**src/rtl/pipelined_control_unit.sv**
```systemverilog
// ID-stage decode and ID/EX control register for the 5-stage MIPS pipeline,
// with a destination history that drives load-use stalls and JR forwarding.
module pipelined_control_unit #(
  parameter int ALUOP_W   = 4,
  parameter int FWD_DEPTH = 2,
  parameter int RA_W      = 5
) (
  input  logic               clk,
  input  logic               reset_n,
  input  logic               instr_valid,
  input  logic [5:0]         opcode,
  input  logic [5:0]         funct,
  input  logic [RA_W-1:0]    rs,
  input  logic [RA_W-1:0]    rt,
  input  logic [RA_W-1:0]    rd,
  input  logic               flush,
  output logic               stall,
  output logic [2:0]         jr_fwd_sel,
  output logic               ex_reg_write,
  output logic               ex_mem_to_reg,
  output logic               ex_mem_read,
  output logic               ex_mem_write,
  output logic               ex_branch,
  output logic               ex_reg_dst,
  output logic               ex_alu_src,
  output logic [ALUOP_W-1:0] ex_alu_op,
  output logic [1:0]         ex_jump,
  output logic [RA_W-1:0]    ex_dest,
  output logic               illegal
);

  logic       legal, is_jr, rs_used, rt_used;
  logic       d_reg_write, d_mem_to_reg, d_mem_read, d_mem_write;
  logic       d_branch, d_reg_dst, d_alu_src;
  logic [3:0] d_alu_op;

  always_comb begin
    legal = 1'b0; is_jr = 1'b0; rs_used = 1'b0; rt_used = 1'b0;
    d_reg_write = 1'b0; d_mem_to_reg = 1'b0; d_mem_read = 1'b0;
    d_mem_write = 1'b0; d_branch = 1'b0; d_reg_dst = 1'b0;
    d_alu_src = 1'b0; d_alu_op = 4'b0000;
    case (opcode)
      6'b000000: begin
        legal = 1'b1; d_reg_write = 1'b1; rs_used = 1'b1; rt_used = 1'b1;
        case (funct)
          6'b100000: d_alu_op = 4'b0001;
          6'b100001: d_alu_op = 4'b1010;
          6'b100010: d_alu_op = 4'b0010;
          6'b100011: d_alu_op = 4'b1011;
          6'b100100: d_alu_op = 4'b0011;
          6'b100101: d_alu_op = 4'b0100;
          6'b100111: d_alu_op = 4'b0101;
          6'b101010: d_alu_op = 4'b0110;
          6'b000000: begin d_alu_op = 4'b0111; rs_used = 1'b0; end
          6'b000010: begin d_alu_op = 4'b1000; rs_used = 1'b0; end
          6'b000011: begin d_alu_op = 4'b1001; rs_used = 1'b0; end
          6'b001000: begin is_jr = 1'b1; d_reg_write = 1'b0; rt_used = 1'b0; end
          default: begin
            legal = 1'b0; d_reg_write = 1'b0; rs_used = 1'b0; rt_used = 1'b0;
          end
        endcase
      end
      6'b001100: begin legal = 1'b1; d_alu_op = 4'b0011; end
      6'b001101: begin legal = 1'b1; d_alu_op = 4'b0100; end
      6'b001010: begin legal = 1'b1; d_alu_op = 4'b0110; end
      6'b001000: begin legal = 1'b1; d_alu_op = 4'b0001; end
      6'b001001: begin legal = 1'b1; d_alu_op = 4'b1010; end
      6'b001111: begin legal = 1'b1; d_alu_op = 4'b1111; end
      6'b000100: begin legal = 1'b1; d_branch = 1'b1; d_alu_op = 4'b0010; rt_used = 1'b1; end
      6'b000101: begin legal = 1'b1; d_branch = 1'b1; d_alu_op = 4'b1110; rt_used = 1'b1; end
      6'b000111: begin legal = 1'b1; d_branch = 1'b1; d_alu_op = 4'b1100; end
      6'b000001: begin legal = 1'b1; d_branch = 1'b1; d_alu_op = 4'b1101; end
      6'b100011: begin
        legal = 1'b1; d_alu_op = 4'b0001; d_mem_read = 1'b1; d_mem_to_reg = 1'b1;
      end
      6'b101011: begin
        legal = 1'b1; d_alu_op = 4'b0001; d_alu_src = 1'b1; d_mem_write = 1'b1; rt_used = 1'b1;
      end
      default: legal = 1'b0;
    endcase
    // I-type ALU ops and lw share ALUSrc/RegWrite/RegDst and all use rs.
    if (legal && opcode != 6'b000000 && !d_branch && !d_mem_write) begin
      d_alu_src = 1'b1; d_reg_write = 1'b1; d_reg_dst = 1'b1;
    end
    if (legal && opcode != 6'b000000) rs_used = 1'b1;
  end

  logic [RA_W-1:0] d_dest;
  logic            rw_eff, load_use, issue;
  logic [FWD_DEPTH-1:0] h_valid, h_load;
  logic [RA_W-1:0]      h_dest [FWD_DEPTH];

  assign d_dest   = d_reg_dst ? rt : rd;
  assign rw_eff   = d_reg_write && (d_dest != '0);
  assign load_use = instr_valid && legal && h_valid[0] && h_load[0] &&
                    ((rs_used && rs != '0 && rs == h_dest[0]) ||
                     (rt_used && rt != '0 && rt == h_dest[0]));
  assign stall    = reset_n && !flush && load_use;
  assign issue    = instr_valid && legal && !flush && !load_use;

  // Descending scan so the nearest matching stage wins.
  always_comb begin
    jr_fwd_sel = 3'd0;
    if (reset_n && instr_valid && is_jr && rs != '0 && !load_use) begin
      for (int k = FWD_DEPTH - 1; k >= 0; k--) begin
        if (h_valid[k] && h_dest[k] == rs) jr_fwd_sel = 3'(k + 1);
      end
    end
  end

  always_ff @(posedge clk or negedge reset_n) begin
    if (!reset_n) begin
      ex_reg_write <= 1'b0; ex_mem_to_reg <= 1'b0; ex_mem_read <= 1'b0;
      ex_mem_write <= 1'b0; ex_branch <= 1'b0; ex_reg_dst <= 1'b0;
      ex_alu_src <= 1'b0; ex_alu_op <= '0; ex_jump <= 2'b00; ex_dest <= '0;
      illegal <= 1'b0;
      h_valid <= '0; h_load <= '0;
      for (int k = 0; k < FWD_DEPTH; k++) h_dest[k] <= '0;
    end else begin
      ex_reg_write  <= issue && rw_eff;
      ex_mem_to_reg <= issue && d_mem_to_reg;
      ex_mem_read   <= issue && d_mem_read;
      ex_mem_write  <= issue && d_mem_write;
      ex_branch     <= issue && d_branch;
      ex_reg_dst    <= issue && d_reg_dst;
      ex_alu_src    <= issue && d_alu_src;
      ex_alu_op     <= issue ? ALUOP_W'(d_alu_op) : '0;
      ex_jump       <= (issue && is_jr) ? 2'b01 : 2'b00;
      ex_dest       <= issue ? d_dest : '0;
      illegal       <= instr_valid && !flush && !legal;
      h_valid[0]    <= issue && rw_eff;
      h_load[0]     <= issue && d_mem_read;
      h_dest[0]     <= issue ? d_dest : '0;
      for (int k = 1; k < FWD_DEPTH; k++) begin
        h_valid[k] <= h_valid[k-1];
        h_load[k]  <= h_load[k-1];
        h_dest[k]  <= h_dest[k-1];
      end
    end
  end

endmodule

```
**config.mk**
```make
export PLATFORM = asap7
export DESIGN_NAME = pipelined_control_unit
export DESIGN_NICKNAME = d
export VERILOG_FILES = /design/src/rtl/pipelined_control_unit.sv
export SDC_FILE = /design/constraint.sdc
export NUM_CORES = 1
export LEC_CHECK = 0
export ABC_AREA = 0
export BUFFER_PORTS_ARGS = -buffer_cell BUFx4_ASAP7_75t_R
export CORE_ASPECT_RATIO = 1.25
export CORE_MARGIN = 1.2
export CORE_UTILIZATION = 54
export CORNER = TC
export DETAILED_ROUTE_END_ITERATION = 8
export GPL_ROUTABILITY_DRIVEN = 0
export PLACE_DENSITY = 0.82
export SYNTH_ARGS = -nofsm -noshare
export SYNTH_HDL_FRONTEND = slang
export SYNTH_SLANG_ARGS = --single-unit
```
**constraint.sdc**
```tcl
# times in ps, capacitances in fF
create_clock -name clk -period 554 [get_ports clk]
set_clock_uncertainty 20 [all_clocks]
set_input_delay 110.8 -clock clk [delete_from_list [all_inputs] [get_ports clk]]
set_output_delay 110.8 -clock clk [all_outputs]
set_load 10 [all_outputs]
```
Yosys cells after proc, flatten, opt, wreduce, memory -nomap -nowiden
Index checks and enable logic that the tools add are counted.
{"block": "word_totals", "regBits": 25, "in_bits": 31, "out_inout_bits": 23, "elab_cells": 115}
{"block": "classes", "n_eq_ne": 27, "mux": 25, "n_reduce_logical": 50}
{"operator": "one-hot mux 4 bit (11 select lines)", "n": 2}
{"operator": "equality test 6 bit (second input constant)", "n": 10}
{"operator": "equality test 6 x 4 -> 1 bit (second input constant)", "n": 7}
{"operator": "logical AND 1 bit", "n": 31}
{"operator": "OR reduction 12 bit", "n": 2}
{"operator": "equality test 5 bit", "n": 4}
{"operator": "equality test 6 x 3 -> 1 bit (second input constant)", "n": 3}
{"operator": "2-to-1 mux 1 bit", "n": 15}
{"operator": "nonzero test 5 bit", "n": 3}
{"operator": "equality test 6 x 2 -> 1 bit (second input constant)", "n": 2}
{"operator": "zero test 6 bit", "n": 2}
{"operator": "OR reduction 11 bit", "n": 1}
{"operator": "2-to-1 mux 5 bit", "n": 2}
{"operator": "OR reduction 9 bit", "n": 1}
{"operator": "equality test 6 x 1 -> 1 bit (second input constant)", "n": 1}
{"operator": "2-to-1 mux 3 bit", "n": 2}
{"operator": "nonzero test 6 bit", "n": 1}
{"operator": "OR reduction 3 bit", "n": 2}
{"operator": "zero test 1 bit", "n": 5}
{"operator": "2-to-1 mux 4 bit", "n": 1}
{"operator": "one-hot mux 1 bit (2 select lines)", "n": 2}
{"operator": "OR reduction 4 bit", "n": 1}
{"operator": "2-to-1 mux 2 bit", "n": 1}
{"operator": "logical OR 1 bit", "n": 1}

Longest topological paths before layout
Gate-level depths: netlist of run 1.
{"block": "logic_depth", "word_depth": 14, "mapped_depth": 10, "depth_no_buf": 7}

Worst setup path before layout of run 1
Ideal clock, no wire load.
{"block": "synth_path", "path_type": "in2out", "startpoint": "in opcode[1]", "endpoint": "out jr_fwd_sel[0]", "arrival_time_ps": 375.2, "t_required_ps": 423.2, "slack_ps": 48.0, "cell_stages": 9, "path_buffers": 2, "path_cell_list": "BUFx6f > NAND2x2 > OR3x1 > OA211x2 > OA22x2 > OR4x1 > AO21x1 > BUFx6f > AND3x1"}
{"block": "synth_via", "elab_chain_cells": 12, "word_cells_on_any_way": 36, "classes_between": "eq/ne: 12; mux: 6; reduce/logical: 18"}
{"element": "start, declared", "line": "11", "text": "input logic [5:0] opcode,"}
{"element": "equality test 6 bit, or another cell as far along", "line": "42", "text": "case (opcode)"}
{"element": "OR reduction 12 bit (no source line)"}
{"element": "one-hot mux 1 bit (2 select lines)", "line": "42"}
{"element": "logical AND 1 bit", "line": "85", "text": "if (legal && opcode != 6'b000000) rs_used = 1'b1;"}
{"element": "2-to-1 mux 1 bit", "line": "85"}
{"element": "logical AND 1 bit (2 in series)", "line": "96", "text": "((rs_used && rs != '0 && rs == h_dest[0]) ||"}
{"element": "logical OR 1 bit", "line": "96"}
{"element": "logical AND 1 bit", "line": "95", "text": "assign load_use = instr_valid && legal && h_valid[0] && h_load[0] &&"}
{"element": "zero test 1 bit", "line": "104", "text": "if (reset_n && instr_valid && is_jr && rs != '0 && !load_use) begin"}
{"element": "logical AND 1 bit *", "line": "104"}
{"element": "2-to-1 mux 3 bit *", "line": "104"}
{"element": "end, declared", "line": "18", "text": "output logic [2:0] jr_fwd_sel,"}
Every way passes the cells marked *; elsewhere a longest branch is shown, timed or not.

Worst setup path in the final report of run 1
{"block": "layout_path", "startpoint": "in opcode[0]", "endpoint": "out jr_fwd_sel[0]"}
Same word-level chain as after synthesis.

==> flow_summary.html, run 1 <==
<table>
<tr><th>Metric</th><th>Value</th></tr>
<tr><th colspan="2">Global route</th></tr>
<tr><td>Global-route wire length before repair</td><td>861 um</td></tr>
<tr><td>Aggregate global-route resource usage</td><td>7.25%</td></tr>
<tr><td>Overflow left after global routing</td><td>0</td></tr>
<tr><td>Via count of the first global-routing pass</td><td>1934</td></tr>
<tr><td>Maximum number of pins on one net before global-route repair</td><td>26</td></tr>
<tr><th colspan="2">Floorplanning</th></tr>
<tr><td>Top Ports</td><td>54</td></tr>
<tr><td>Starting Density</td><td>57.4%</td></tr>
<tr><td>Placeable core region</td><td>47.4 um2</td></tr>
<tr><td>Die Wd</td><td>8.74 um</td></tr>
<tr><td>Row Count</td><td>28</td></tr>
<tr><td>DIE HEIGHT</td><td>10.3 um</td></tr>
<tr><td>Floorplan die area</td><td>around 90 um2</td></tr>
<tr><th colspan="2">Placement</th></tr>
<tr><td>Pre-CTS setup slack</td><td>23.4 ps</td></tr>
<tr><td>Cell total after placement</td><td>327</td></tr>
<tr><td>Port buffer count</td><td>51</td></tr>
<tr><td>HPWL Detailed</td><td>439 um</td></tr>
<tr><th colspan="2">CTS</th></tr>
<tr><td>Clock tree from TritonCTS</td><td>done</td></tr>
<tr><td>Number of sinks handled by clock tree synthesis</td><td>23</td></tr>
<tr><td>Clock Root Buffer</td><td>BUFx2_ASAP7_75t_R</td></tr>
<tr><td>Clock input transition at the sequential cells of the worst setup and hold paths</td><td>between 30 and 40 ps</td></tr>
<tr><td>CTS H-tree depth</td><td>1</td></tr>
<tr><td>Buffer levels on the longest clock path</td><td>2</td></tr>
<tr><td>Clock insertion delay at the later pin of the skew report</td><td>49 ps</td></tr>
<tr><td>Count of buffers added by post-CTS timing repair for setup</td><td>0</td></tr>
<tr><td>Cts bufs inserted</td><td>3</td></tr>
<tr><td>Hold bufs inserted after CTS</td><td>0</td></tr>
<tr><td>Post-CTS sizing</td><td>0</td></tr>
<tr><th colspan="2">STA</th></tr>
<tr><td>Final count of pins violating max slew</td><td>0</td></tr>
<tr><td>Period utilisation layout</td><td>between 90 and 100%</td></tr>
<tr><td>Final-layout setup total negative slack</td><td>0 ps</td></tr>
<tr><td>Max Freq</td><td>1880 MHz</td></tr>
<tr><td>Final setup vio count</td><td>0</td></tr>
<tr><td>Worst slew pin tran</td><td>106 ps</td></tr>
<tr><td>RSZ-0062 raised after global routing</td><td>false</td></tr>
<tr><td>Worst-case headroom to the max-slew limit</td><td>66.8%</td></tr>
<tr><td>Final Worst Setup Slack</td><td>around 23 ps</td></tr>
<tr><td>Final critical delay including setup and external delays</td><td>around 530 ps</td></tr>
<tr><td>Final Hold Violating Endpoints</td><td>0</td></tr>
<tr><th colspan="2">Finish</th></tr>
<tr><td>Area of the multi-input gates</td><td>14.9 um2</td></tr>
<tr><td>Area occupied by registers</td><td>8.72 um2</td></tr>
<tr><td>Area overhead of the layout relative to synthesis</td><td>23.9%</td></tr>
<tr><td>Core Util, Final</td><td>between 70 and 80%</td></tr>
<tr><td>Number of nets in the finished design</td><td>307</td></tr>
<tr><td>Cell Count, Final, Fillers Out</td><td>approximately 330</td></tr>
<tr><td>Number of antenna repair diodes</td><td>0</td></tr>
<tr><td>Fraction of final layout cells sized beyond drive strength 1</td><td>roughly two fifths</td></tr>
<tr><td>Number of fillers in the final layout</td><td>288</td></tr>
<tr><th colspan="2">Power</th></tr>
<tr><td>Sequential group share of total power</td><td>31.6%</td></tr>
<tr><td>Part of the power in the clock network</td><td>31.8%</td></tr>
<tr><td>Comb pwr share</td><td>36.6%</td></tr>
<tr><td>LEAKAGE</td><td>0.0261 uW</td></tr>
<tr><td>Net Sw Frac</td><td>a little over a third</td></tr>
<tr><td>Peak supply drop</td><td>0.841 mV</td></tr>
<tr><td>Total power</td><td>about 88 uW</td></tr>
<tr><td>Sw power</td><td>32.3 uW</td></tr>
<tr><td>Areal power density over the cells</td><td>2620 nW/um2</td></tr>
<tr><td>Internal power of the cells</td><td>roughly 56 uW</td></tr>
<tr><th colspan="2">Synth</th></tr>
<tr><td>Cells after Synth</td><td>between 200 and 250</td></tr>
<tr><td>Cell types with the highest counts after synthesis</td><td>INVx1_ASAP7_75t_R, AO21x1_ASAP7_75t_R, DFFASRHQNx1_ASAP7_75t_R</td></tr>
<tr><td>Most used flip-flop cell after synthesis</td><td>DFFASRHQNx1_ASAP7_75t_R</td></tr>
<tr><td>Proportion of synthesized chip area in sequential cells</td><td>32.1%</td></tr>
<tr><td>Leading area contributor after synthesis</td><td>DFFASRHQNx1_ASAP7_75t_R</td></tr>
<tr><td>Most common cell in the synthesized netlist</td><td>INVx1_ASAP7_75t_R</td></tr>
<tr><td>Asr flop ratio synth</td><td>100%</td></tr>
<tr><td>Ys Warns</td><td>1</td></tr>
<tr><td>Post-synthesis register bit count</td><td>23</td></tr>
<tr><td>Top post-synthesis cells by area</td><td>DFFASRHQNx1_ASAP7_75t_R, XNOR2x2_ASAP7_75t_R, AO21x1_ASAP7_75t_R</td></tr>
<tr><td>Distinct cell type count of the synthesized netlist</td><td>39</td></tr>
<tr><td>Synth top area share</td><td>32.1%</td></tr>
<tr><td>Mean area per synthesized cell</td><td>0.127 um2</td></tr>
<tr><td>Mapped cell area</td><td>27.2 um2</td></tr>
<tr><th colspan="2">Critical path</th></tr>
<tr><td>Most frequent cell on the critical path</td><td>BUFx4_ASAP7_75t_R</td></tr>
<tr><td>Critical path data required time</td><td>423 ps</td></tr>
<tr><td>Crit path buffers/inverters</td><td>3</td></tr>
<tr><td>CP startpoint kind</td><td>primary input</td></tr>
<tr><td>Largest stage delay on the critical path</td><td>between 40 and 50 ps</td></tr>
<tr><td>Delay-heaviest family, CP</td><td>compound AO/OA/AOI/OAI gates</td></tr>
<tr><td>CP Cell Sequence</td><td>BUFx4 &gt; INVx2 &gt; OR3x1 &gt; OA211x2 &gt; OA22x2 &gt; OR4x1 &gt; AO21x1 &gt; AND3x1 &gt; BUFx4</td></tr>
<tr><td>Worst r2r src</td><td>h_dest[8]</td></tr>
<tr><td>Path type of the worst setup path</td><td>primary input to output pin</td></tr>
<tr><td>Crit. End Element</td><td>output pin</td></tr>
<tr><td>Data arrival time at the worst-slack endpoint</td><td>401 ps</td></tr>
<tr><td>Origin of the worst setup path</td><td>opcode[0]</td></tr>
<tr><td>Slowest CP cell</td><td>OA211x2_ASAP7_75t_R</td></tr>
<tr><td>Crit-path max FO</td><td>10</td></tr>
<tr><th colspan="2">Status</th></tr>
<tr><td>Result of the run</td><td>finished clean</td></tr>
<tr><th colspan="2">Route</th></tr>
<tr><td>Detailed Route WL</td><td>523 um</td></tr>
<tr><td>Starting DRC count in detailed routing</td><td>28</td></tr>
<tr><td>Via density per instance</td><td>approximately 6.3</td></tr>
<tr><td>Total via count after detailed routing</td><td>slightly above 2000</td></tr>
<tr><td>TritonRoute pass-1 iters</td><td>2</td></tr>
<tr><td>Residual DRC</td><td>0</td></tr>
<tr><td>Routed len/inst</td><td>1.58 um</td></tr>
<tr><td>Remaining number of nets flagged by the antenna check after routing</td><td>0</td></tr>
<tr><th colspan="2">Worst hold path</th></tr>
<tr><td>Source of the worst hold timing path</td><td>h_valid[0]</td></tr>
<tr><td>Worst Hold Class</td><td>flop to flop</td></tr>
<tr><th colspan="2">Job</th></tr>
<tr><td>MaxCap Viol Count</td><td>0</td></tr>
</table>
routing by layer:
| metal | part of all wire (%) | global-route usage, % | vias to the layer above | routed length (um) |
|---|---|---|---|---|
| M1 | - | - | 832 | - |
| M2 | 32 | 13.7 | 1080 | 169 |
| M3 | 53 | 16.0 | 123 | 276 |
| M4 | 7.3 | 1.27 | 34 | 38 |
| M5 | 7.5 | 4.07 | 0 | 39 |
| M6 | 0 | 0 | 0 | 0 |
| M7 | 0 | 0 | - | 0 |
state kept, by name (all words and copies together), names as in the netlist:
name / count
ex_jump: 1
h_valid: 2
illegal: 1
h_load: 1
ex_alu_op: 4
ex_branch: 1
h_dest: 10
ex_mem_write: 1
ex_alu_src: 1
ex_reg_dst: 1
power groups by stage:
stage / Clock [uW] / Sequential (uW) / Combinational (uW)
6_report: 28.0 / 27.9 / 32.3
5_1_grt: 29.8 / 27.9 / 33.8
4_1_cts: 28.3 / 27.9 / 32.3
3_5_place_dp: 0 / 29.0 / 32.2
3_3_place_gp: 0 / 29.0 / 32.1
2_1_floorplan: 0 / 28.9 / 23.3
path summary, 6_finish.rpt:
check | end | slack [ps] | cells after the start
worst max register to register | ex_alu_op[0] | 174 | 8
min in group asynchronous | h_dest[2] | 43 | 1
worst min register to register | h_valid[1] | 40 | 1
worst min-delay path | h_valid[1] | 40 | 1
worst max-delay path | jr_fwd_sel[0] | 23 | 9
max in group asynchronous | ex_mem_write | 446 | 1
cell type report:
class / instances / area share [%]
Multi-Input combinational cell: 137 / 44.3
Tie cell: 25 / 3.25
Tap cell: 56 / 4.85
Clock buffer: 4 / 1.26
Inverter: 33 / 4.46
Sequential cell: 23 / 25.9
Timing Repair Buffer: 53 / 16.0
logic make-up (layout without fill, tap and decap cells):
group	count (synthesis)	count (layout)	share of synthesized area, %
adders and majority gates	1	1	0.483
buffers and inverters	52	90	12.7
and+or+nand+nor	73	73	27.1
DFF	23	23	32.1
other	2	25	0.322
AOI/OAI and AO/OA	49	49	19.0
xor gates and xnor gates	14	14	8.27
metrics by stage:
stage               hold WS, ps  instance area (um2)
floorplan                  41.1                 28.2
global route               42.3                 33.7
finish                     40.1                 33.7
global placement           43.5                 33.2
CTS                        41.4                 33.7
detailed placement         43.2                 33.2
layout by cell type, fill, tap and decap left out, types with 6 or more instances in the layout:
master / instances
BUFx4_ASAP7_75t_R: 51
INVx1_ASAP7_75t_R: 30
AO21x1_ASAP7_75t_R: 23
DFFASRHQNx1_ASAP7_75t_R: 23
TIEHIx1_ASAP7_75t_R: 23
XNOR2x2_ASAP7_75t_R: 13
AND3x1_ASAP7_75t_R: 13
OR4x1_ASAP7_75t_R: 11
AND3x2_ASAP7_75t_R: 9
OR3x1_ASAP7_75t_R: 8
OA211x2_ASAP7_75t_R: 6
NAND2x1_ASAP7_75t_R: 6
AND4x1_ASAP7_75t_R: 6
No activity file was read; power rests on OpenSTA's default activity.
==> run 2, diff against run 1 <==
- CORE_UTILIZATION: 54 -> 49
- GPL_TIMING_DRIVEN: default -> 0
- PLACE_DENSITY: 0.82 -> 0.78
- SKIP_LAST_GASP: default -> 1
- clock period: 554 -> 430 ps (I/O delays scaled with it)
==> run 2 against run 1 <==
Net effect:
- the flow now finishes with violations (negative setup slack)
- register-to-register slack got worse by 95 ps
- cell count up 6.0%
- flip-flop and latch count stayed put
- clock power rose by 27%
- utilization decreased by 3.6 points
- worst setup slack worse by 64 ps
- sequential share of layout area shrank 1.7 points
- combinational power grew 37%
- via count grew 3.0%
- critical path depth up 1
- final area rose by 6.9%
- wire length up 0.76%
- critical path type is now flop to output pin
- critical endpoint is now stall
- highest routed layer unchanged
==> flow_summary.html, run 2 (synthesis results as in run 1) <==
<table>
<tr><th>Metric</th><th>Value</th></tr>
<tr><th colspan="2">Placement</th></tr>
<tr><td>Pre-CTS setup slack</td><td>-72.2 ps</td></tr>
<tr><td>Cell total after placement</td><td>342</td></tr>
<tr><td>Port buffer count</td><td>45</td></tr>
<tr><td>HPWL Detailed</td><td>~440 um</td></tr>
<tr><th colspan="2">Floorplanning</th></tr>
<tr><td>Die Wd</td><td>9.06 um</td></tr>
<tr><td>Starting Density</td><td>50.9%</td></tr>
<tr><td>Row Count</td><td>30</td></tr>
<tr><td>Placeable core region</td><td>53.4 um2</td></tr>
<tr><td>Top Ports</td><td>54</td></tr>
<tr><td>DIE HEIGHT</td><td>10.7 um</td></tr>
<tr><td>Floorplan die area</td><td>97.1 um2</td></tr>
<tr><th colspan="2">Power</th></tr>
<tr><td>Internal power of the cells</td><td>74.2 uW</td></tr>
<tr><td>Part of the power in the clock network</td><td>30.7%</td></tr>
<tr><td>LEAKAGE</td><td>0.0310 uW</td></tr>
<tr><td>Peak supply drop</td><td>approximately 1.4 mV</td></tr>
<tr><td>Sw power</td><td>41.5 uW</td></tr>
<tr><td>Areal power density over the cells</td><td>3220 nW/um2</td></tr>
<tr><td>Sequential group share of total power</td><td>31.0%</td></tr>
<tr><td>Net Sw Frac</td><td>35.8%</td></tr>
<tr><td>Comb pwr share</td><td>between 30% and 40%</td></tr>
<tr><th colspan="2">Finish</th></tr>
<tr><td>Most flops, register</td><td>h_dest</td></tr>
<tr><td>Cell Count, Final, Fillers Out</td><td>between 300 and 400</td></tr>
<tr><td>Core Util, Final</td><td>67.4%</td></tr>
<tr><td>Max reg flops</td><td>10</td></tr>
<tr><td>Area occupied by registers</td><td>8.72 um2</td></tr>
<tr><td>Top library cells by usage in the layout, fill and taps aside</td><td>BUFx4_ASAP7_75t_R, INVx1_ASAP7_75t_R, AO21x1_ASAP7_75t_R, DFFASRHQNx1_ASAP7_75t_R, TIEHIx1_ASAP7_75t_R</td></tr>
<tr><td>Number of nets in the finished design</td><td>between 300 and 400</td></tr>
<tr><td>Fraction of final layout cells sized beyond drive strength 1</td><td>42.3%</td></tr>
<tr><td>Area overhead of the layout relative to synthesis</td><td>32.5%</td></tr>
<tr><td>Most frequent standard cell in the layout excluding fill and tap cells</td><td>BUFx4_ASAP7_75t_R</td></tr>
<tr><td>Biggest regs</td><td>h_dest (10), ex_alu_op (4), h_valid (2)</td></tr>
<tr><td>Area of the multi-input gates</td><td>about 15 um2</td></tr>
<tr><td>Number of antenna repair diodes</td><td>0</td></tr>
<tr><td>Number of fillers in the final layout</td><td>roughly 280</td></tr>
<tr><th colspan="2">Critical path</th></tr>
<tr><td>Crit-path max FO</td><td>4</td></tr>
<tr><td>Crit. End Element</td><td>output pin</td></tr>
<tr><td>CP Cell Sequence</td><td>XNOR2x2 &gt; AO221x1 &gt; OR4x1 &gt; OR2x2 &gt; AO21x1 &gt; AO21x1 &gt; BUFx6f &gt; BUFx12f &gt; NOR2x2 &gt; BUFx6f</td></tr>
<tr><td>Data arrival time at the worst-slack endpoint</td><td>366 ps</td></tr>
<tr><td>Crit path buffers/inverters</td><td>3</td></tr>
<tr><td>Endpoint of the lowest-slack register-to-register path</td><td>ex_alu_op[3]</td></tr>
<tr><td>Worst reg2reg path depth</td><td>10</td></tr>
<tr><td>CP startpoint kind</td><td>flop</td></tr>
<tr><td>Flop2flop setup slack</td><td>79 ps</td></tr>
<tr><td>Worst r2r src</td><td>h_dest[8]</td></tr>
<tr><td>Critical path data required time</td><td>324 ps</td></tr>
<tr><td>Path type of the worst setup path</td><td>flop to output pin</td></tr>
<tr><td>Slowest CP cell</td><td>DFFASRHQNx1_ASAP7_75t_R</td></tr>
<tr><td>Largest stage delay on the critical path</td><td>70 ps</td></tr>
<tr><td>Delay-heaviest family, CP</td><td>compound AO/OA/AOI/OAI gates</td></tr>
<tr><th colspan="2">Global route</th></tr>
<tr><td>Global-route wire length before repair</td><td>879 um</td></tr>
<tr><td>Aggregate global-route resource usage</td><td>6.85%</td></tr>
<tr><td>Overflow left after global routing</td><td>0</td></tr>
<tr><td>Via count of the first global-routing pass</td><td>2112</td></tr>
<tr><td>Maximum number of pins on one net before global-route repair</td><td>26</td></tr>
<tr><th colspan="2">STA</th></tr>
<tr><td>Period utilisation layout</td><td>110%</td></tr>
<tr><td>Final Worst Setup Slack</td><td>-41.5 ps</td></tr>
<tr><td>Final count of pins violating max slew</td><td>0</td></tr>
<tr><td>Worst-case headroom to the max-slew limit</td><td>80.3%</td></tr>
<tr><td>Final setup vio count</td><td>3</td></tr>
<tr><td>RSZ-0062 raised after global routing</td><td>true</td></tr>
<tr><td>Worst slew pin tran</td><td>roughly 63 ps</td></tr>
<tr><td>Final critical delay including setup and external delays</td><td>472 ps</td></tr>
<tr><td>Max Freq</td><td>about 2100 MHz</td></tr>
<tr><td>Final Hold Violating Endpoints</td><td>0</td></tr>
<tr><th colspan="2">CTS</th></tr>
<tr><td>Clock input transition at the sequential cells of the worst setup and hold paths</td><td>41 ps</td></tr>
<tr><td>CTS H-tree depth</td><td>1</td></tr>
<tr><td>Clock tree from TritonCTS</td><td>done</td></tr>
<tr><td>Clock Root Buffer</td><td>BUFx2_ASAP7_75t_R</td></tr>
<tr><td>Buffer levels on the longest clock path</td><td>2</td></tr>
<tr><td>Number of sinks handled by clock tree synthesis</td><td>23</td></tr>
<tr><td>Clock insertion delay at the later pin of the skew report</td><td>between 40 and 50 ps</td></tr>
<tr><td>Cts bufs inserted</td><td>3</td></tr>
<tr><th colspan="2">Route</th></tr>
<tr><td>Residual DRC</td><td>0</td></tr>
<tr><td>Total via count after detailed routing</td><td>2131</td></tr>
<tr><td>Starting DRC count in detailed routing</td><td>61</td></tr>
<tr><td>Routed len/inst</td><td>1.50 um</td></tr>
<tr><td>TritonRoute pass-1 iters</td><td>3</td></tr>
<tr><td>Remaining number of nets flagged by the antenna check after routing</td><td>0</td></tr>
<tr><td>Via density per instance</td><td>6.07</td></tr>
<tr><td>Detailed Route WL</td><td>527 um</td></tr>
<tr><th colspan="2">Worst hold path</th></tr>
<tr><td>Worst Hold Class</td><td>primary input to async pin</td></tr>
<tr><th colspan="2">Job</th></tr>
<tr><td>MaxCap Viol Count</td><td>0</td></tr>
<tr><th colspan="2">Status</th></tr>
<tr><td>Result of the run</td><td>complete, but fails checks</td></tr>
<tr><td>Violations in the final reports</td><td>negative setup slack</td></tr>
</table>
run 2: cell count changes in the layout (fill, tap and decap cells not counted), moves of 3 or more:
cell,before,now
BUFx2_ASAP7_75t_R,3,15
BUFx4_ASAP7_75t_R,51,42
BUFx6f_ASAP7_75t_R,0,6
BUFx12f_ASAP7_75t_R,0,4
BUFx3_ASAP7_75t_R,2,5
run 2: worst max-delay path by stage:
| stage | startpoint | endpoint | cells past startpoint |
|---|---|---|---|
| finish | h_dest[8] | stall | 10 |
| detailed placement | opcode[0] | stall | 11 |
| global placement | opcode[0] | stall | 11 |
| floorplan | opcode[1] | stall | 10 |
| global route | h_dest[8] | stall | 10 |
| CTS | h_dest[8] | stall | 10 |
run 2: what timing repair did:
action	CTS	global route
pin swaps	5	1
setup endpoints to repair	3	3
resized for setup	7	0
hold buffers	0	0
setup buffers	5	0
run 2: worst register-to-register path, delay by kind of cell (launching register included):
| family | cells | stage delay, ps |
|---|---|---|
| AOI/OAI and AO/OA | 3 | 74 |
| xor gates and xnor gates | 1 | 38 |
| buffers and inverters | 3 | 62 |
| DFF | 1 | 70 |
| and+or+nand+nor | 3 | 83 |
run 2: final cells by class:
cell class | count | share of cell area [%]
multi-input cells | 137 | 41.5
flip-flops and latches | 23 | 24.2
repair buffers | 50 | 14.3
plain buffers | 19 | 6.56
well taps | 60 | 4.86
inverters | 33 | 4.34
tie cells | 25 | 3.04
clock buffers | 4 | 1.18
run 2: through the flow:
stage	TNS, ps	hold WS (ps)	total power, uW	area (um2)
final	-105	15.5	116	36.0
after global routing	-136	15.1	120	36.0
after CTS	-107	19.2	116	36.0
after detailed placement	-190	42.7	81.2	35.0
after global placement	-185	41.1	81.0	35.0
after floorplan	-36.7	41.1	68.5	28.6
run 2: power groups by stage:
stage	clock network (uW)	registers [uW]	logic, uW
finish	35.5	35.9	44.3
global route	37.8	35.9	46.4
CTS	35.6	35.9	44.2
detailed placement	0	37.3	43.9
global placement	0	37.3	43.7
floorplan	0	37.3	31.2
run 2: metal layers:
metal  part of all wire (%)  wire length, um  track usage, %
M7                        0                0               0
M6                        0                0               0
M5                      4.9               26            2.74
M4                       11               58            1.66
M3                       49              260            14.7
M2                       34              181            14.0
==> run 3, diff against run 2 <==
- RECOVER_POWER: default -> 50
==> run 3 against run 2 <==
Net effect:
- critical path depth stayed put
- the run still ends with negative setup slack unresolved
- sequential share of layout area barely moved
- hold slack unchanged
- wire length is the same
- utilization down 0.11 points
- non-clock buffer count is the same
- critical endpoint unchanged
- die area unchanged
- critical path type unchanged
- clock power about the same
==> flow_summary.html, run 3 (synthesis results as in run 1) <==
<table>
<tr><th>Metric</th><th>Value</th></tr>
<tr><th colspan="2">Route</th></tr>
<tr><td>Via density per instance</td><td>6.07</td></tr>
<tr><td>TritonRoute pass-1 iters</td><td>3</td></tr>
<tr><td>Detailed Route WL</td><td>527 um</td></tr>
<tr><td>M4 wirelength from detailed routing</td><td>58 um</td></tr>
<tr><td>Total via count after detailed routing</td><td>2131</td></tr>
<tr><td>Routed M3 length</td><td>around 260 um</td></tr>
<tr><td>Routed len/inst</td><td>1.50 um</td></tr>
<tr><td>M2 Wirelength</td><td>181 um</td></tr>
<tr><td>Residual DRC</td><td>0</td></tr>
<tr><td>Remaining number of nets flagged by the antenna check after routing</td><td>0</td></tr>
<tr><td>Starting DRC count in detailed routing</td><td>61</td></tr>
<tr><th colspan="2">Finish</th></tr>
<tr><td>Fraction of final layout cells sized beyond drive strength 1</td><td>42.3%</td></tr>
<tr><td>Most frequent standard cell in the layout excluding fill and tap cells</td><td>BUFx4_ASAP7_75t_R</td></tr>
<tr><td>Max reg flops</td><td>10</td></tr>
<tr><td>Most flops, register</td><td>h_dest</td></tr>
<tr><td>Biggest regs</td><td>h_dest (10), ex_alu_op (4), h_valid (2)</td></tr>
<tr><td>Number of antenna repair diodes</td><td>0</td></tr>
<tr><td>Number of nets in the finished design</td><td>323</td></tr>
<tr><td>Area of the multi-input gates</td><td>14.9 um2</td></tr>
<tr><td>Core Util, Final</td><td>67.3%</td></tr>
<tr><td>Number of fillers in the final layout</td><td>285</td></tr>
<tr><td>Area overhead of the layout relative to synthesis</td><td>32.3%</td></tr>
<tr><td>Top library cells by usage in the layout, fill and taps aside</td><td>BUFx4_ASAP7_75t_R, INVx1_ASAP7_75t_R, AO21x1_ASAP7_75t_R, DFFASRHQNx1_ASAP7_75t_R, TIEHIx1_ASAP7_75t_R</td></tr>
<tr><td>Area occupied by registers</td><td>a little under 9 um2</td></tr>
<tr><th colspan="2">STA</th></tr>
<tr><td>Period utilisation layout</td><td>110%</td></tr>
<tr><td>Worst-case headroom to the max-slew limit</td><td>80.3%</td></tr>
<tr><td>Max Freq</td><td>approximately 2100 MHz</td></tr>
<tr><td>Worst slew pin tran</td><td>62.9 ps</td></tr>
<tr><td>Final count of pins violating max slew</td><td>0</td></tr>
<tr><td>Final Worst Setup Slack</td><td>-41.5 ps</td></tr>
<tr><td>Final setup vio count</td><td>3</td></tr>
<tr><td>Final Hold Violating Endpoints</td><td>0</td></tr>
<tr><td>RSZ-0062 raised after global routing</td><td>true</td></tr>
<tr><td>Final critical delay including setup and external delays</td><td>472 ps</td></tr>
<tr><th colspan="2">Critical path</th></tr>
<tr><td>Crit. End Element</td><td>output pin</td></tr>
<tr><td>Endpoint of the worst setup timing path</td><td>stall</td></tr>
<tr><td>Critical path data required time</td><td>324 ps</td></tr>
<tr><td>Endpoint of the lowest-slack register-to-register path</td><td>ex_alu_op[3]</td></tr>
<tr><td>Worst reg2reg path depth</td><td>10</td></tr>
<tr><td>CP startpoint kind</td><td>flop</td></tr>
<tr><td>Path type of the worst setup path</td><td>flop to output pin</td></tr>
<tr><td>Origin of the worst setup path</td><td>h_dest[8]</td></tr>
<tr><td>Data arrival time at the worst-slack endpoint</td><td>around 370 ps</td></tr>
<tr><td>Flop2flop setup slack</td><td>79 ps</td></tr>
<tr><td>Worst r2r src</td><td>h_dest[8]</td></tr>
<tr><td>Crit-path max FO</td><td>4</td></tr>
<tr><th colspan="2">Floorplanning</th></tr>
<tr><td>Die Wd</td><td>9.06 um</td></tr>
<tr><td>Top Ports</td><td>54</td></tr>
<tr><td>Floorplan die area</td><td>97.1 um2</td></tr>
<tr><td>Row Count</td><td>30</td></tr>
<tr><td>Placeable core region</td><td>53.4 um2</td></tr>
<tr><td>Starting Density</td><td>between 50% and 60%</td></tr>
<tr><td>DIE HEIGHT</td><td>10.7 um</td></tr>
<tr><th colspan="2">CTS</th></tr>
<tr><td>Clock input transition at the sequential cells of the worst setup and hold paths</td><td>41 ps</td></tr>
<tr><td>Number of sinks handled by clock tree synthesis</td><td>23</td></tr>
<tr><td>Cts bufs inserted</td><td>3</td></tr>
<tr><td>Buffer levels on the longest clock path</td><td>2</td></tr>
<tr><td>CTS H-tree depth</td><td>1</td></tr>
<tr><td>Hold bufs inserted after CTS</td><td>0</td></tr>
<tr><td>Clock tree from TritonCTS</td><td>done</td></tr>
<tr><td>Clock insertion delay at the later pin of the skew report</td><td>49 ps</td></tr>
<tr><td>Clock Root Buffer</td><td>BUFx2_ASAP7_75t_R</td></tr>
<tr><th colspan="2">Power</th></tr>
<tr><td>Peak supply drop</td><td>1.36 mV</td></tr>
<tr><td>Areal power density over the cells</td><td>3220 nW/um2</td></tr>
<tr><td>LEAKAGE</td><td>0.0308 uW</td></tr>
<tr><th colspan="2">Global route</th></tr>
<tr><td>Via count of the first global-routing pass</td><td>2112</td></tr>
<tr><td>Maximum number of pins on one net before global-route repair</td><td>26</td></tr>
<tr><td>Overflow left after global routing</td><td>0</td></tr>
<tr><td>Aggregate global-route resource usage</td><td>6.85%</td></tr>
<tr><td>Global-route wire length before repair</td><td>879 um</td></tr>
<tr><th colspan="2">Job</th></tr>
<tr><td>MaxCap Viol Count</td><td>0</td></tr>
<tr><th colspan="2">Status</th></tr>
<tr><td>Result of the run</td><td>complete, but fails checks</td></tr>
<tr><td>Violations in the final reports</td><td>negative setup slack</td></tr>
<tr><th colspan="2">Placement</th></tr>
<tr><td>HPWL Detailed</td><td>442 um</td></tr>
<tr><td>Pre-CTS setup slack</td><td>-72.2 ps</td></tr>
<tr><td>Port buffer count</td><td>45</td></tr>
<tr><th colspan="2">Worst hold path</th></tr>
<tr><td>Worst Hold Class</td><td>primary input to async pin</td></tr>
</table>
run 3: changes by cell type in the layout (fill, tap and decap cells not counted):
cell / before / now
BUFx4_ASAP7_75t_R: 42 / 40
BUFx2_ASAP7_75t_R: 15 / 17
run 3: how the worst min path moves through the flow:
| stage | startpoint | to |
|---|---|---|
| global route | reset_n | h_dest[1] |
| floorplan | h_dest[5] | h_dest[0] |
| CTS | reset_n | h_dest[0] |
| detailed placement | h_valid[0] | h_valid[1] |
| finish | reset_n | h_dest[0] |
| global placement | h_valid[0] | h_valid[1] |
run 3: power breakdown:
group	total, uW	internal [uW]	switching [uW]	leakage, uW
combinational	44.3	21.8	22.4	0.0270
clock	35.5	17.0	18.6	0.000512
sequential	35.9	35.5	0.461	0.00326
run 3: repair_timing:
item                                   CTS  global route
endpoints found under the hold margin    0             0
setup endpoints to repair                3             3
setup buffers                            5             0
pin swaps                                5             1
gates resized for setup                  7             0
run 3: critical path, cell delays in order, from the launching register on:
cell                     delay (ps)
DFFASRHQNx1_ASAP7_75t_R          70
XNOR2x2_ASAP7_75t_R              38
AO221x1_ASAP7_75t_R              30
OR4x1_ASAP7_75t_R                37
OR2x2_ASAP7_75t_R                25
AO21x1_ASAP7_75t_R               21
AO21x1_ASAP7_75t_R               22
BUFx6f_ASAP7_75t_R               20
BUFx12f_ASAP7_75t_R              17
NOR2x2_ASAP7_75t_R                9
BUFx6f_ASAP7_75t_R               23
run 3: metrics by stage:
step	std cells	total power [uW]	hold slack [ps]	TNS (ps)	cell area [um2]
after floorplan	237	68.5	41.1	-36.7	28.6
after global placement	342	81.0	41.1	-185	35.0
after detailed placement	342	81.2	42.7	-190	35.0
after CTS	351	116	19.2	-107	36.0
after global routing	351	120	15.1	-136	35.9
final	351	116	15.5	-105	35.9
run 3: final cells by class:
type,instances,share of cell area (%)
Buffer,19,6.57
Clock buffer,4,1.18
Inverter,33,4.34
Timing Repair Buffer,50,14.2
Multi-Input combinational cell,137,41.5
Tie cell,25,3.04
Sequential cell,23,24.3
Tap cell,60,4.87
run 3: metal layers:
layer	GRT usage, %	vias to the layer above	share of wire, %
M1	-	864	-
M2	14.0	1134	34
M3	14.7	112	49
M4	1.66	21	11
M5	2.74	0	4.9
M6	0	0	0
M7	0	-	0
